## src/rtl/jump_charge_ctrl.sv

```systemverilog
// jump_charge_ctrl: turns a debounced button hold into a jump distance and
// hands one jump at a time to the game FSM through a ready/start/done handshake.
//
// Ports:
//   clk         system clock, rising edge
//   rst         synchronous active-high reset
//   btn         raw asynchronous push button, active-high
//   game_ready  game FSM idle and able to accept a jump
//   jump_done   one-cycle pulse from the game FSM: jump finished
//   jump_start  one-cycle pulse: start a jump using jump_dist
//   jump_dist   charged distance, held from jump_start until the next charge
//   charging    high while charging
//   busy        high while a jump is being issued or is in flight
//   timeout     sticky: the game FSM never completed a jump; cleared by rst
module jump_charge_ctrl #(
  parameter int unsigned DEBOUNCE_CYC = 4,
  parameter int unsigned TICK_DIV     = 1000,
  parameter int unsigned DIST_MIN     = 13,
  parameter int unsigned DIST_MAX     = 31,
  parameter int unsigned BUSY_TIMEOUT = 4096
) (
  input  logic       clk,
  input  logic       rst,
  input  logic       btn,
  input  logic       game_ready,
  input  logic       jump_done,
  output logic       jump_start,
  output logic [7:0] jump_dist,
  output logic       charging,
  output logic       busy,
  output logic       timeout
);

  localparam int unsigned DIST_W = 8;
  localparam int unsigned DB_W   = $clog2(DEBOUNCE_CYC + 1);
  localparam int unsigned PRE_W  = (TICK_DIV > 1) ? $clog2(TICK_DIV) : 1;
  localparam int unsigned BSY_W  = $clog2(BUSY_TIMEOUT);

  typedef enum logic [1:0] {
    S_IDLE,
    S_CHARGE,
    S_ISSUE,
    S_BUSY
  } state_t;

  state_t             state;
  logic [1:0]         sync_q;
  logic               btn_db;
  logic [DB_W-1:0]    db_cnt;
  logic               armed;
  logic [PRE_W-1:0]   pre_cnt;
  logic [BSY_W-1:0]   bsy_cnt;

  logic               btn_s_c;
  logic               db_diff_c;
  logic               db_toggle_c;
  logic               rise_c;
  logic               fall_c;
  logic               pre_last_c;
  logic               dist_at_max_c;
  logic               bsy_last_c;

  // Debounce decisions and counter terminal conditions.
  // rise/fall are reported on the same edge btn_db changes, so the FSM reacts
  // together with the debounced level rather than one cycle later.
  always_comb begin
    btn_s_c       = sync_q[1];
    db_diff_c     = btn_s_c ^ btn_db;
    db_toggle_c   = db_diff_c && (db_cnt == DB_W'(DEBOUNCE_CYC));
    rise_c        = db_toggle_c && !btn_db;
    fall_c        = db_toggle_c && btn_db;
    pre_last_c    = (pre_cnt == PRE_W'(TICK_DIV - 1));
    dist_at_max_c = (jump_dist >= DIST_W'(DIST_MAX));
    bsy_last_c    = (bsy_cnt == BSY_W'(BUSY_TIMEOUT - 2));
  end

  // Two-flop synchroniser and debounce counter.
  always_ff @(posedge clk) begin
    if (rst) begin
      sync_q <= 2'b00;
      btn_db <= 1'b0;
      db_cnt <= '0;
    end else begin
      sync_q <= {sync_q[0], btn};
      if (!db_diff_c) begin
        db_cnt <= '0;
      end else if (db_toggle_c) begin
        btn_db <= ~btn_db;
        db_cnt <= '0;
      end else begin
        db_cnt <= db_cnt + DB_W'(1);
      end
    end
  end

  // Jump sequencer with registered outputs.
  always_ff @(posedge clk) begin
    if (rst) begin
      state      <= S_IDLE;
      armed      <= 1'b1;
      pre_cnt    <= '0;
      bsy_cnt    <= '0;
      jump_start <= 1'b0;
      jump_dist  <= '0;
      charging   <= 1'b0;
      busy       <= 1'b0;
      timeout    <= 1'b0;
    end else begin
      jump_start <= 1'b0;
      case (state)
        S_IDLE: begin
          // Re-arm only once the button is seen released while idle.
          if (!btn_db) armed <= 1'b1;
          if (rise_c && armed && game_ready) begin
            state     <= S_CHARGE;
            charging  <= 1'b1;
            armed     <= 1'b0;
            jump_dist <= DIST_W'(DIST_MIN);
            pre_cnt   <= '0;
          end
        end
        S_CHARGE: begin
          // Abort beats release, release beats a distance tick.
          if (!game_ready) begin
            state    <= S_IDLE;
            charging <= 1'b0;
          end else if (fall_c) begin
            state      <= S_ISSUE;
            charging   <= 1'b0;
            busy       <= 1'b1;
            jump_start <= 1'b1;
          end else if (pre_last_c) begin
            pre_cnt <= '0;
            if (!dist_at_max_c) jump_dist <= jump_dist + DIST_W'(1);
          end else begin
            pre_cnt <= pre_cnt + PRE_W'(1);
          end
        end
        S_ISSUE: begin
          state   <= S_BUSY;
          bsy_cnt <= '0;
        end
        S_BUSY: begin
          // Completion on the expiry cycle wins over the timeout.
          if (jump_done) begin
            state <= S_IDLE;
            busy  <= 1'b0;
          end else if (bsy_last_c) begin
            state   <= S_IDLE;
            busy    <= 1'b0;
            timeout <= 1'b1;
          end else begin
            bsy_cnt <= bsy_cnt + BSY_W'(1);
          end
        end
        default: begin
          state    <= S_IDLE;
          charging <= 1'b0;
          busy     <= 1'b0;
        end
      endcase
    end
  end

endmodule

```

## config.mk

```make
export PLATFORM = asap7
export DESIGN_NAME = jump_charge_ctrl
export DESIGN_NICKNAME = d
export VERILOG_FILES = /design/src/rtl/jump_charge_ctrl.sv
export SDC_FILE = /design/constraint.sdc
export NUM_CORES = 1
export LEC_CHECK = 0
export ABC_CLOCK_PERIOD_IN_PS = 420
export BUFFER_PORTS_ARGS = -buffer_cell BUFx2_ASAP7_75t_R
export CORE_MARGIN = 1
export CORE_UTILIZATION = 45
export CORNER = TC
export DETAILED_ROUTE_END_ITERATION = 16
export GPL_ROUTABILITY_DRIVEN = 0
export PLACE_DENSITY = 0.7
export SLEW_MARGIN = 10
export SYNTH_ARGS = -nofsm -noshare
export SYNTH_HDL_FRONTEND = slang
export SYNTH_SLANG_ARGS = --single-unit
```

## constraint.sdc

```tcl
# times in ps, capacitances in fF
create_clock -name clk -period 420 [get_ports clk]
set_clock_uncertainty 15 [all_clocks]
set_input_delay 42 -clock clk [delete_from_list [all_inputs] [get_ports clk]]
set_output_delay 42 -clock clk [all_outputs]
set_load 1 [all_outputs]
```

After elaboration in Yosys (flattened, before gate mapping)
Index checks and enable logic that the tools add are counted.

word-level totals
  register bits after elaboration = 43
  input port bits = 5
  logic and storage cells = 93

operators by class
  add/sub/neg operators = 4
  $lt $le $gt $ge = 1
  eq/ne operators = 17
  muxes and demuxes = 32
  bitwise operators = 6
  reduce and logical (&&, ||, !) cells = 21

operators with widths
  operator                                                           count
  2-to-1 mux 10 bit                                                  4
  2-to-1 mux 8 bit                                                   5
  2-to-1 mux 12 bit                                                  2
  one-hot mux 12 bit (2 select lines)                                1
  one-hot mux 10 bit (2 select lines)                                1
  inequality test 2 bit, second input constant                       8
  one-hot mux 8 bit (2 select lines)                                 1
  adder 12 x 1 -> 12 bit, second input constant                      1
  equality test 12 bit, second input constant                        1
  AND reduction 3 bit                                                4
  adder 10 x 1 -> 10 bit, second input constant                      1
  equality test 10 bit, second input constant                        1
  2-to-1 mux 1 bit                                                   10
  2-to-1 mux 2 bit                                                   5
  adder 8 x 1 -> 8 bit, second input constant                        1
  greater-or-equal comparator 8 x 5 -> 1 bit, second input constant  1
  one-hot mux 2 bit (4 select lines)                                 1
  AND reduction 4 bit                                                2
  inequality test 3 bit, second input constant                       2
  AND reduction 6 bit                                                1
  nonzero test 2 bit                                                 3
  OR reduction 3 bit                                                 2
  logical AND 1 bit                                                  5
  NOT 1 bit                                                          5
  other kinds (10)                                                   13

Depth between registers and ports, before layout
Gate-level depths: netlist of run 1.

  word-level depth = 7
  mapped depth = 7
  depth with buffers taken out = 6

Worst setup path after synthesis of run 1
No wires, ideal clock.

  path kind = reg2reg
  start point = reg bsy_cnt[3]
  end point = reg bsy_cnt[11]
  arrival = 297.8 ps
  data required time = 399.3 ps
  setup slack = 101.5 ps
  stages on the path, launching flop included = 8
  buffers on the path = 1
  cells stage by stage = DFFHQNx1 > OR4x1 > OR3x1 > OR2x2 > BUFx6f > OR4x2 > OA211x2 > OA21x2

on the way
  longest elaborated chain between the ends = 4

RTL lines
  item                                 line  source
  start, declared                      52    logic [BSY_W-1:0] bsy_cnt;
  start signal, assigned               153   bsy_cnt <= bsy_cnt + BSY_W'(1);
  adder 12 x 1 -> 12 bit               153
  2-to-1 mux 12 bit                    148   end else if (bsy_last_c) begin
  2-to-1 mux 12 bit                    145   if (jump_done) begin
  one-hot mux 12 bit (2 select lines)  110   case (state)

Parallel ways exist; a longest one is shown, timed or not. The select of a mux whose other input is x is not followed.
A chain may end at the register's enable or synchronous reset.

Worst setup path after layout of run 1
  start point = reg bsy_cnt[7]
  end point = reg bsy_cnt[0]

on the way
  longest elaborated chain between the ends = 3

RTL lines
  item                                    line  source
  equality test 12 bit                    74    bsy_last_c = (bsy_cnt == BSY_W'(BUSY_TIMEOUT - 2));
  inequality test 2 bit (no source line)  n/a
  AND reduction 3 bit (no source line)    n/a

Every way passes these cells.

==> summary.txt, run 1 <==
worst slew pin tran - 162.5 ps
pin count of the biggest net entering global routing - 25
Maximum Capacitance Violations - 0
Final Non-Filler Cells - 324
reg-to-reg slack, setup - 76 ps
gr usage total - 0.05906
Main synth FF type - DFFHQNx1
synth unique cells - 28
share of post-route cells with drive strength above 1 - 0.3030
outcome - finished clean
DRT Pass-1 Iters - 2
Slew HR - 0.4921
Peak Freq - 2910 MHz
placed cell count - 312
CP max-delay cell - DFFHQNx1
syn nets - 249
synthesized cell area - 30.71 um2
FP Rows - 30
RSZ-0062 raised after global routing - false
I/O pin total - 17
worst-skew pair later-pin latency - 54 ps
Crit Path Class - flop to flop
GR Overflow Total - 0
CP max FO - 8
Post-Synthesis Cells - 244
clk sinks - 43
Vias/cell - 6.660
FFs w/ async S/R, synth - 0
P&R area growth vs syn - 10.69%
WP buf/inv - 0
vias in the first global route - 1951
P_leak - 31.64 nW
die area - 105.3 um2
Fin. Hold Viols - 0
Post-DP HPWL - 365.3 um
maximum VDD drop - 1.348 mV
Worst Hold Class - input port to flop
First DRT Iteration DRCs - 26
FF+latch count, synth - 43
Num CTS Buffers - 5
synth top area cells - DFFHQNx1 41%, AND3x1 5.1%, INVx1 5.1%, AO21x1 4.6%, OR3x1 4.0%
post-synth top area cell - DFFHQNx1
count of antenna-violating nets left after detailed routing - 0
setup TNS - 0 ps
core area - 66.48 um2
setup bufs post-CTS - 0
Root Driver - BUFx2
clock buffer depth - 2
Initial Util - 0.4618
CP Cell Sequence - OR4x1, OR5x1, AND2x2, OA21x2, OA21x2, NOR2x1
Die X - 10.26 um
n_diodes - 0
synthesized area per cell - 0.1258 um2
Die Y - 10.26 um
critical path required time - 444 ps
drc violations - 0
CP Launch Type - flop
delay-heaviest family, CP - simple AND/OR/NAND/NOR gates
CP most frequent cell - OA21x2
PortBufs - 16
DR WL/cell - 1.565 um
crit path capture type - flop
Synth Warn # - 1
PwrDens - 5584 nW/um2
sequential-to-total area share from yosys stat - 0.4084
CTS tree - built
NumNets Final - 268
fin. max-slew vios - 0
global-route wire length before repair - 837 um
period utilization - 0.8182
DR vias - 2158
Worst path max stage delay - 83 ps
Clk pin slew, worst setup/hold paths - 38 ps
# H-tree levels - 2
Yosys top cell area share - 0.4084
WL final - 507 um
Arr. time, crit path - 368 ps
endpoints failing setup - 0
crit path time final - 343.6 ps
routing by layer:
layer / up-vias / wire length, um / global-route usage
M6: 0 / 0 / 0
M5: 0 / 13 / 0.01830
M1: 880 / - / -
M2: 1161 / 217 / 0.1405
M4: 13 / 33 / 0.01871
M7: - / 0 / 0
M3: 104 / 243 / 0.1113
cells in the mapped netlist (2+ instances only):
| cell | count |
|---|---|
| XOR2x2 | 6 |
| OR4x1 | 8 |
| AND3x1 | 18 |
| OAI21x1 | 10 |
| INVx1 | 36 |
| AO221x1 | 2 |
| AO32x1 | 3 |
| BUFx2 | 8 |
| OA21x2 | 11 |
| OR4x2 | 3 |
| OA211x2 | 10 |
| OR2x2 | 6 |
| OR3x1 | 14 |
| NAND2x1 | 10 |
| OR5x1 | 6 |
| DFFHQNx1 | 43 |
| AOI21x1 | 4 |
| NOR2x1 | 9 |
| AO21x1 | 16 |
| AND2x2 | 13 |
sequential cells by signal, indices dropped and copies added (netlist names):
register and count:
jump_start 1, pre_cnt 10, timeout 1, db_cnt 3, charging 1, state 2, busy 1, bsy_cnt 12
armed 1, jump_dist 8, btn_db 1, sync_q 2
worst register-to-register path: stages, from the launching register on:
cell      delay [ps]
DFFHQNx1          83
OR4x1             50
OR5x1             66
AND2x2            41
OA21x2            37
OA21x2            28
NOR2x1            10
cell families after synthesis:
family,synth area share
simple gates,0.2825
compound gates,0.1999
buf+inv,0.07787
flops,0.4084
xor+xnor,0.03134
stage by stage:
stage	total power [mW]	cell area, um2	utilization	hold WS [ps]	worst slack (ps)
after detailed placement	0.1312	32.98	0.4961	34.34	82.03
final	0.1898	33.99	0.5112	12.23	76.36
after global routing	0.1946	33.99	0.5112	9.440	68.25
after global placement	0.1311	32.98	0.4961	34.16	80.37
after CTS	0.1909	33.84	0.5090	0.2644	78.07
after floorplan	0.1299	30.71	-	33.05	101.5
path summary, 6_finish.rpt:
path,startpoint,to,cells after the start
hold / removal,game_ready,state[1],3
setup / recovery,bsy_cnt[7],bsy_cnt[0],6
hold reg to reg,sync_q[0],sync_q[1],1
setup reg to reg,bsy_cnt[7],bsy_cnt[0],6
power breakdown:
part           switching [mW]  internal (mW)
sequential           0.000247          0.120
combinational         0.00367        0.00200
clock                  0.0368         0.0267
total                  0.0408          0.149
layout by cell type, fill, tap and decap left out:
master | netlist | layout
DFFHQNx1 | 43 | 43
INVx1 | 36 | 36
BUFx2 | 8 | 27
AND3x1 | 18 | 18
AO21x1 | 16 | 16
OR3x1 | 14 | 14
AND2x2 | 13 | 13
OA21x2 | 11 | 11
NAND2x1 | 10 | 10
OA211x2 | 10 | 10
OAI21x1 | 10 | 10
NOR2x1 | 9 | 9
OR4x1 | 8 | 8
OR2x2 | 6 | 6
OR5x1 | 6 | 6
XOR2x2 | 6 | 6
AOI21x1 | 4 | 4
AO32x1 | 3 | 3
OR4x2 | 3 | 3
AO221x1 | 2 | 2
BUFx3 | 1 | 2
NAND3x1 | 1 | 1
AND5x1 | 1 | 1
AND4x1 | 1 | 1
NOR3x1 | 1 | 1
NAND2x2 | 1 | 1
AOI211x1 | 1 | 1
BUFx10 | 0 | 1
timing repair:
item                      in CTS  in global routing
gates resized for setup        0                  0
hold endpoints to repair       3                  2
hold buffers                   2                  2
area by class of cell:
class	count	area, um2
fillers	346	32.50
multi-input cells	155	15.78
flip-flops and latches	43	12.54
well taps	60	1.750
repair buffers	22	1.633
inverters	36	1.575
clock buffers	8	0.7144
Power figures use the tool's default switching activity.
==> run 2: changes to the inputs <==
--- a/config.mk
+++ b/config.mk
@@ -5,14 +5,15 @@
 export SDC_FILE = /design/constraint.sdc
 export NUM_CORES = 1
 export LEC_CHECK = 0
-export ABC_CLOCK_PERIOD_IN_PS = 420
+export ABC_AREA = 1
+export ABC_CLOCK_PERIOD_IN_PS = 297
 export BUFFER_PORTS_ARGS = -buffer_cell BUFx2_ASAP7_75t_R
 export CORE_MARGIN = 1
 export CORE_UTILIZATION = 45
 export CORNER = TC
 export DETAILED_ROUTE_END_ITERATION = 16
 export GPL_ROUTABILITY_DRIVEN = 0
-export PLACE_DENSITY = 0.7
+export PLACE_DENSITY = 0.72
 export SLEW_MARGIN = 10
 export SYNTH_ARGS = -nofsm -noshare
 export SYNTH_HDL_FRONTEND = slang
==> constraint.sdc (replaced) <==
# times in ps, capacitances in fF
create_clock -name clk -period 297 [get_ports clk]
set_clock_uncertainty 15 [all_clocks]
set_input_delay 29.7 -clock clk [delete_from_list [all_inputs] [get_ports clk]]
set_output_delay 29.7 -clock clk [all_outputs]
set_load 1 [all_outputs]
==> summary.txt, run 2 <==
period utilization - 0.9470 (+0.1288)
I/O pin total - 17 (unchanged)
count of antenna-violating nets left after detailed routing - 0 (unchanged)
crit path capture type - flop
global-route wire length before repair - 942 um (+13%)
Clk pin slew, worst setup/hold paths - 41 ps (+2 ps)
CP Cell Sequence - NAND2x1, NOR2x1, AO21x2, NAND2x2, BUFx6f, NAND3x1, AOI21x1
Hold WS - 5.930 ps (-6.302 ps)
critical path required time - 322 ps (-122 ps)
Synth Warn # - 1 (unchanged)
min-delay src - btn
P_leak - 36.48 nW (+15%)
DRT Pass-1 Iters - 2 (unchanged)
NumNets Final - 333 (+24%)
total power draw - 0.3238 mW (+71%)
Die X - 10.87 um (+6.0%)
n_diodes - 0 (unchanged)
maximum VDD drop - 2.254 mV (+67%)
RSZ-0062 raised after global routing - false
DR WL/cell - 1.379 um (-12%)
sequential-to-total area share from yosys stat - 0.3538 (-0.05459)
Arr. time, crit path - 306 ps (-62 ps)
Yosys top cell area share - 0.3538 (-0.05459)
syn nets - 292 (+17%)
top cells by count, synth - 45 x INVx1, 43 x DFFHQNx1, 36 x NOR2x1
Worst path max stage delay - 65 ps (-18 ps)
# fillers - 422 (+22%)
Root Driver - BUFx2
# H-tree levels - 2 (unchanged)
Fin. Hold Viols - 0 (unchanged)
outcome - finished clean
Initial Util - 0.4661 (+0.004234)
worst-skew pair later-pin latency - 56 ps (+2 ps)
synthesized area per cell - 0.1235 um2 (-1.9%)
Main synth FF type - DFFHQNx1
P&R area growth vs syn - 14.36%
Largest register FFs - 12 (unchanged)
reg-to-reg startpoint - db_cnt[1]
setup TNS - 0 ps (unchanged)
pin count of the biggest net entering global routing - 14 (-44%)
Worst Hold Class - input port to flop
clk sinks - 43 (unchanged)
DR vias - 2369 (+9.8%)
Post-Synthesis Cells - 287 (+18%)
vias in the first global route - 2229 (+14%)
PwrDens - 7989 nW/um2 (+43%)
clock buffer depth - 2 (unchanged)
WL final - 542 um (+6.9%)
endpoints failing setup - 0 (unchanged)
most frequent cells in the layout - 45 x INVx1, 43 x DFFHQNx1, 36 x NOR2x1
GR Overflow Total - 0 (unchanged)
worst slew pin tran - 97.93 ps (-64.61 ps)
share of post-route cells with drive strength above 1 - 0.2614 (-0.04163)
core area - 76.05 um2 (+14%)
Final Instance Area - 40.53 um2 (+19%)
Peak Freq - 3555 MHz (+22%)
Area after DPL - 39.09 um2 (+19%)
Slew HR - 0.6940 (+0.2019)
Die Y - 10.87 um (+6.0%)
CP Launch Type - flop
CTS tree - built
synth top area cells - DFFHQNx1 35%, AOI21x1 11%, NOR2x1 8.9%, NAND2x1 5.9%, INVx1 5.6%
Vias/cell - 6.028 (-9.5%)
CP max FO - 9 (+1)
Post-DP HPWL - 414.3 um (+13%)
largest registers - bsy_cnt (12), pre_cnt (10), jump_dist (8)
Crit Path Class - flop to flop
post-synth top area cell - DFFHQNx1
synthesized cell area - 35.44 um2 (+15%)
storage element area - 12.54 um2 (unchanged)
placed cell count - 376 (+21%)
crit path time final - 281.3 ps (-62.37 ps)
FF+latch count, synth - 43 (unchanged)
Reg with most FFs - bsy_cnt
CP max-delay cell - DFFHQNx1
area of the multi-input gates - 19.95 um2 (+26%)
die area - 118.2 um2 (+12%)
fin. max-slew vios - 0 (unchanged)
Final Non-Filler Cells - 393 (+21%)
gr usage total - 0.05902 (about the same)
First DRT Iteration DRCs - 17 (-35%)
PortBufs - 16 (unchanged)
count leader, synth - INVx1
Maximum Capacitance Violations - 0 (unchanged)
drc violations - 0 (unchanged)
FP Rows - 32 (+6.7%)
most common cell after layout, fill and taps aside - INVx1
FFs w/ async S/R, synth - 0 (unchanged)
Num CTS Buffers - 5 (unchanged)
synth unique cells - 27 (-3.6%)
CP startpoint - db_cnt[1]
-- run 2: cell count changes after synthesis, sizes merged, moves of 6 or more --
cell   delta
AND3      -6
AOI21    +30
INV      +11
NAND2    +15
NAND3    +11
NOR2     +30
OA211     -6
OR3      -10
OR4      -10
OR5       -6
-- run 2: layer usage --
layer / wire length [um] / track usage
M7: 0 / 0
M6: 0 / 0
M5: 18 / 0.02465
M4: 21 / 0.01270
M3: 256 / 0.1093
M2: 246 / 0.1416
-- run 2: cell type report --
cell class	count	area share
clock buffers	7	0.01691
clock inverters	1	0.001799
inverters	47	0.05252
multi-input cells	190	0.4921
flip-flops and latches	43	0.3094
well taps	64	0.04604
repair buffers	41	0.08129
-- run 2: final timing paths --
check                  to  slack [ps]  cells after the start
max          jump_dist[2]          16                      7
min             sync_q[0]           6                      4
max reg2reg  jump_dist[2]          16                      7
min reg2reg     sync_q[1]          33                      1
-- run 2: logic make-up (layout without fill, tap and decap cells) --
kind of cell | after synthesis | in the layout | synth area share
compound gates | 70 | 70 | 0.2172
xor+xnor | 3 | 3 | 0.01357
buf+inv | 54 | 96 | 0.08392
flops | 43 | 43 | 0.3538
simple gates | 117 | 117 | 0.3316
-- run 2: power breakdown --
part           internal [mW]  switching [mW]
logic                 0.0194          0.0318
clock network         0.0387          0.0567
registers              0.174         0.00289
total                  0.232          0.0913
-- run 2: through the flow --
stage | worst slack (ps) | utilization
floorplan | 16.79 | -
global placement | 10.81 | 0.5140
detailed placement | 4.630 | 0.5140
CTS | 5.198 | 0.5328
global route | 3.345 | 0.5330
finish | 15.73 | 0.5330
-- run 2: worst max-delay path, delay by kind of cell (launching register included) --
kind | cells | cell delay, ps
AND/OR/NAND/NOR | 4 | 93
flip-flops | 1 | 65
AO/OA/AOI/OAI | 2 | 59
buffers and inverters | 1 | 30
-- run 2: timing repair --
item                                    CTS  global route
endpoints found under the setup margin    5             5
pin swaps                                 1             0
setup buffers                             1             0
endpoints found under the hold margin    10             0
hold buffers                              8             0
gates resized for setup                   0             1
==> run 3: changes to the inputs <==
--- a/config.mk
+++ b/config.mk
@@ -13,7 +13,7 @@
 export CORNER = TC
 export DETAILED_ROUTE_END_ITERATION = 16
 export GPL_ROUTABILITY_DRIVEN = 0
-export PLACE_DENSITY = 0.72
+export PLACE_DENSITY = 0.66
 export SLEW_MARGIN = 10
 export SYNTH_ARGS = -nofsm -noshare
 export SYNTH_HDL_FRONTEND = slang
==> summary.txt, run 3 (synthesis results as in run 2) <==
Worst path max stage delay - 69 ps (+4 ps)
RSZ-0062 raised after global routing - false
First DRT Iteration DRCs - 41 (+24)
M3 routed WL - 259 um (+1.2%)
WL final - 545 um (+0.55%)
WP buf/inv - 2 (+1)
core area - 76.05 um2 (unchanged)
# fillers - 417 (-1.2%)
Worst Hold Class - input port to flop
clock buffer depth - 2 (unchanged)
Slew HR - 0.6875 (-0.006518)
Crit Path Class - flop to flop
# H-tree levels - 2 (unchanged)
Initial Util - 0.4661 (unchanged)
DRT Pass-1 Iters - 3 (+1)
global-route wire length before repair - 964 um (+2.3%)
Die Y - 10.87 um (unchanged)
outcome - finished clean
Reg with most FFs - bsy_cnt
Num CTS Buffers - 5 (unchanged)
P&R area growth vs syn - 14.07%
PwrDens - 8009 nW/um2 (+0.26%)
most frequent cells in the layout - 45 x INVx1, 43 x DFFHQNx1, 36 x NOR2x1
P_leak - 36.54 nW (+0.15%)
Maximum Capacitance Violations - 0 (unchanged)
Post-DP HPWL - 421.8 um (+1.8%)
CP Launch Type - flop
die area - 118.2 um2 (unchanged)
PortBufs - 16 (unchanged)
Root Driver - BUFx2
endpoints failing setup - 0 (unchanged)
Clk pin slew, worst setup/hold paths - 40 ps (about the same)
worst slew pin tran - 100.0 ps (+2.086 ps)
crit path time final - 284.4 ps (+3.083 ps)
most common cell after layout, fill and taps aside - INVx1
Comb pwr share - 0.157 (about the same)
CP max-delay cell - DFFHQNx1
Arr. time, crit path - 311 ps (+5 ps)
share of post-route cells with drive strength above 1 - 0.2538 (-0.007576)
sequential share of power - 0.548 (about the same)
DR vias - 2337 (-1.4%)
delay-heaviest family, CP - compound AO/OA/AOI/OAI gates
Peak Freq - 3517 MHz (-1.1%)
CTS tree - built
maximum VDD drop - 1.997 mV (-11%)
Net Sw Power - 0.09186 mW (+0.58%)
M4 WL - 21 um (unchanged)
fin. max-slew vios - 0 (unchanged)
count of antenna-violating nets left after detailed routing - 0 (unchanged)
GR Overflow Total - 0 (unchanged)
Fin. Hold Viols - 0 (unchanged)
largest registers - bsy_cnt (12), pre_cnt (10), jump_dist (8)
Largest register FFs - 12 (unchanged)
Hold WS - 5.437 ps (-0.4933 ps)
CP Cell Sequence - NAND2x1, NOR2x1, AO21x1, BUFx3, BUFx3, AOI21x1, OAI21x1, AOI21x1
CP max FO - 4 (-5)
FP Rows - 32 (unchanged)
drc violations - 0 (unchanged)
sw frac - 0.2837 (+0.001622)
post_cts resized - 0 (unchanged)
worst-skew pair later-pin latency - 55 ps (about the same)
crit path capture type - flop
I/O pin total - 17 (unchanged)
Final Instance Area - 40.43 um2 (-0.25%)
internal power - 0.2319 mW (-0.22%)
period utilization - 0.9574 (+0.01038)
gr usage total - 0.06053 (+0.001508)
n_diodes - 0 (unchanged)
M2 WL - 250 um (+1.6%)
total power draw - 0.3238 mW (about the same)
NumNets Final - 331 (-0.60%)
clk sinks - 43 (unchanged)
critical path required time - 324 ps (+2 ps)
DR WL/cell - 1.394 um (+1.1%)
Vias/cell - 5.977 (-0.85%)
top sig layer - M5
clock power share - 0.295 (about the same)
Die X - 10.87 um (unchanged)
pin count of the biggest net entering global routing - 17 (+3)
setup TNS - 0 ps (unchanged)
vias in the first global route - 2254 (+1.1%)
Area after DPL - 39.00 um2 (-0.22%)
-- run 3: per-layer routing --
metal,GRT usage,up-vias
M1,-,999
M2,0.1426,1269
M3,0.1173,56
M4,0.01638,13
M5,0.01806,0
M6,0,0
M7,0,-
-- run 3: metrics by stage --
step,setup slack [ps],cells,utilization
2_1_floorplan,16.79,287,-
3_3_place_gp,11.15,375,0.5128
3_5_place_dp,7.891,375,0.5128
4_1_cts,3.177,389,0.5286
5_1_grt,4.068,391,0.5316
6_report,12.65,391,0.5316
-- run 3: worst register-to-register path, stage by stage, from the launching register on --
cell	delay, ps
DFFHQNx1	69
NAND2x1	24
NOR2x1	22
AO21x1	34
BUFx3	26
BUFx3	22
AOI21x1	28
OAI21x1	17
AOI21x1	14
-- run 3: area by class of cell --
class | count | area [um2] | share of cell area
sequential | 43 | 12.54 | 0.3101
timing repair buffer | 39 | 3.208 | 0.07934
multi-input combinational | 190 | 19.93 | 0.4930
clock inverter | 1 | 0.07290 | 0.001803
clock buffer | 7 | 0.6853 | 0.01695
tap | 64 | 1.866 | 0.04616
inverter | 47 | 2.129 | 0.05265
-- run 3: power by group through the flow --
stage                     sequential [mW]  clock [mW]  combinational [mW]
after detailed placement            0.185           0              0.0486
after global routing                0.178       0.102              0.0534
after floorplan                     0.185           0              0.0426
after CTS                           0.177      0.0971              0.0500
final                               0.177      0.0957              0.0507
after global placement              0.185           0              0.0486
-- run 3: path summary, 6_finish.rpt --
kind / startpoint / endpoint / slack [ps] / cells after the start
worst min register to register: bsy_cnt[3] / bsy_cnt[3] / 38 / 1
worst min-delay path: btn / sync_q[0] / 5 / 4
worst max register to register: db_cnt[0] / pre_cnt[5] / 13 / 8
worst max-delay path: db_cnt[0] / pre_cnt[5] / 13 / 8
-- run 3: what timing repair did --
item,in CTS,in global routing
endpoints found under the setup margin,0,4
setup buffers,0,2
hold buffers,6,0
hold endpoints to repair,6,0
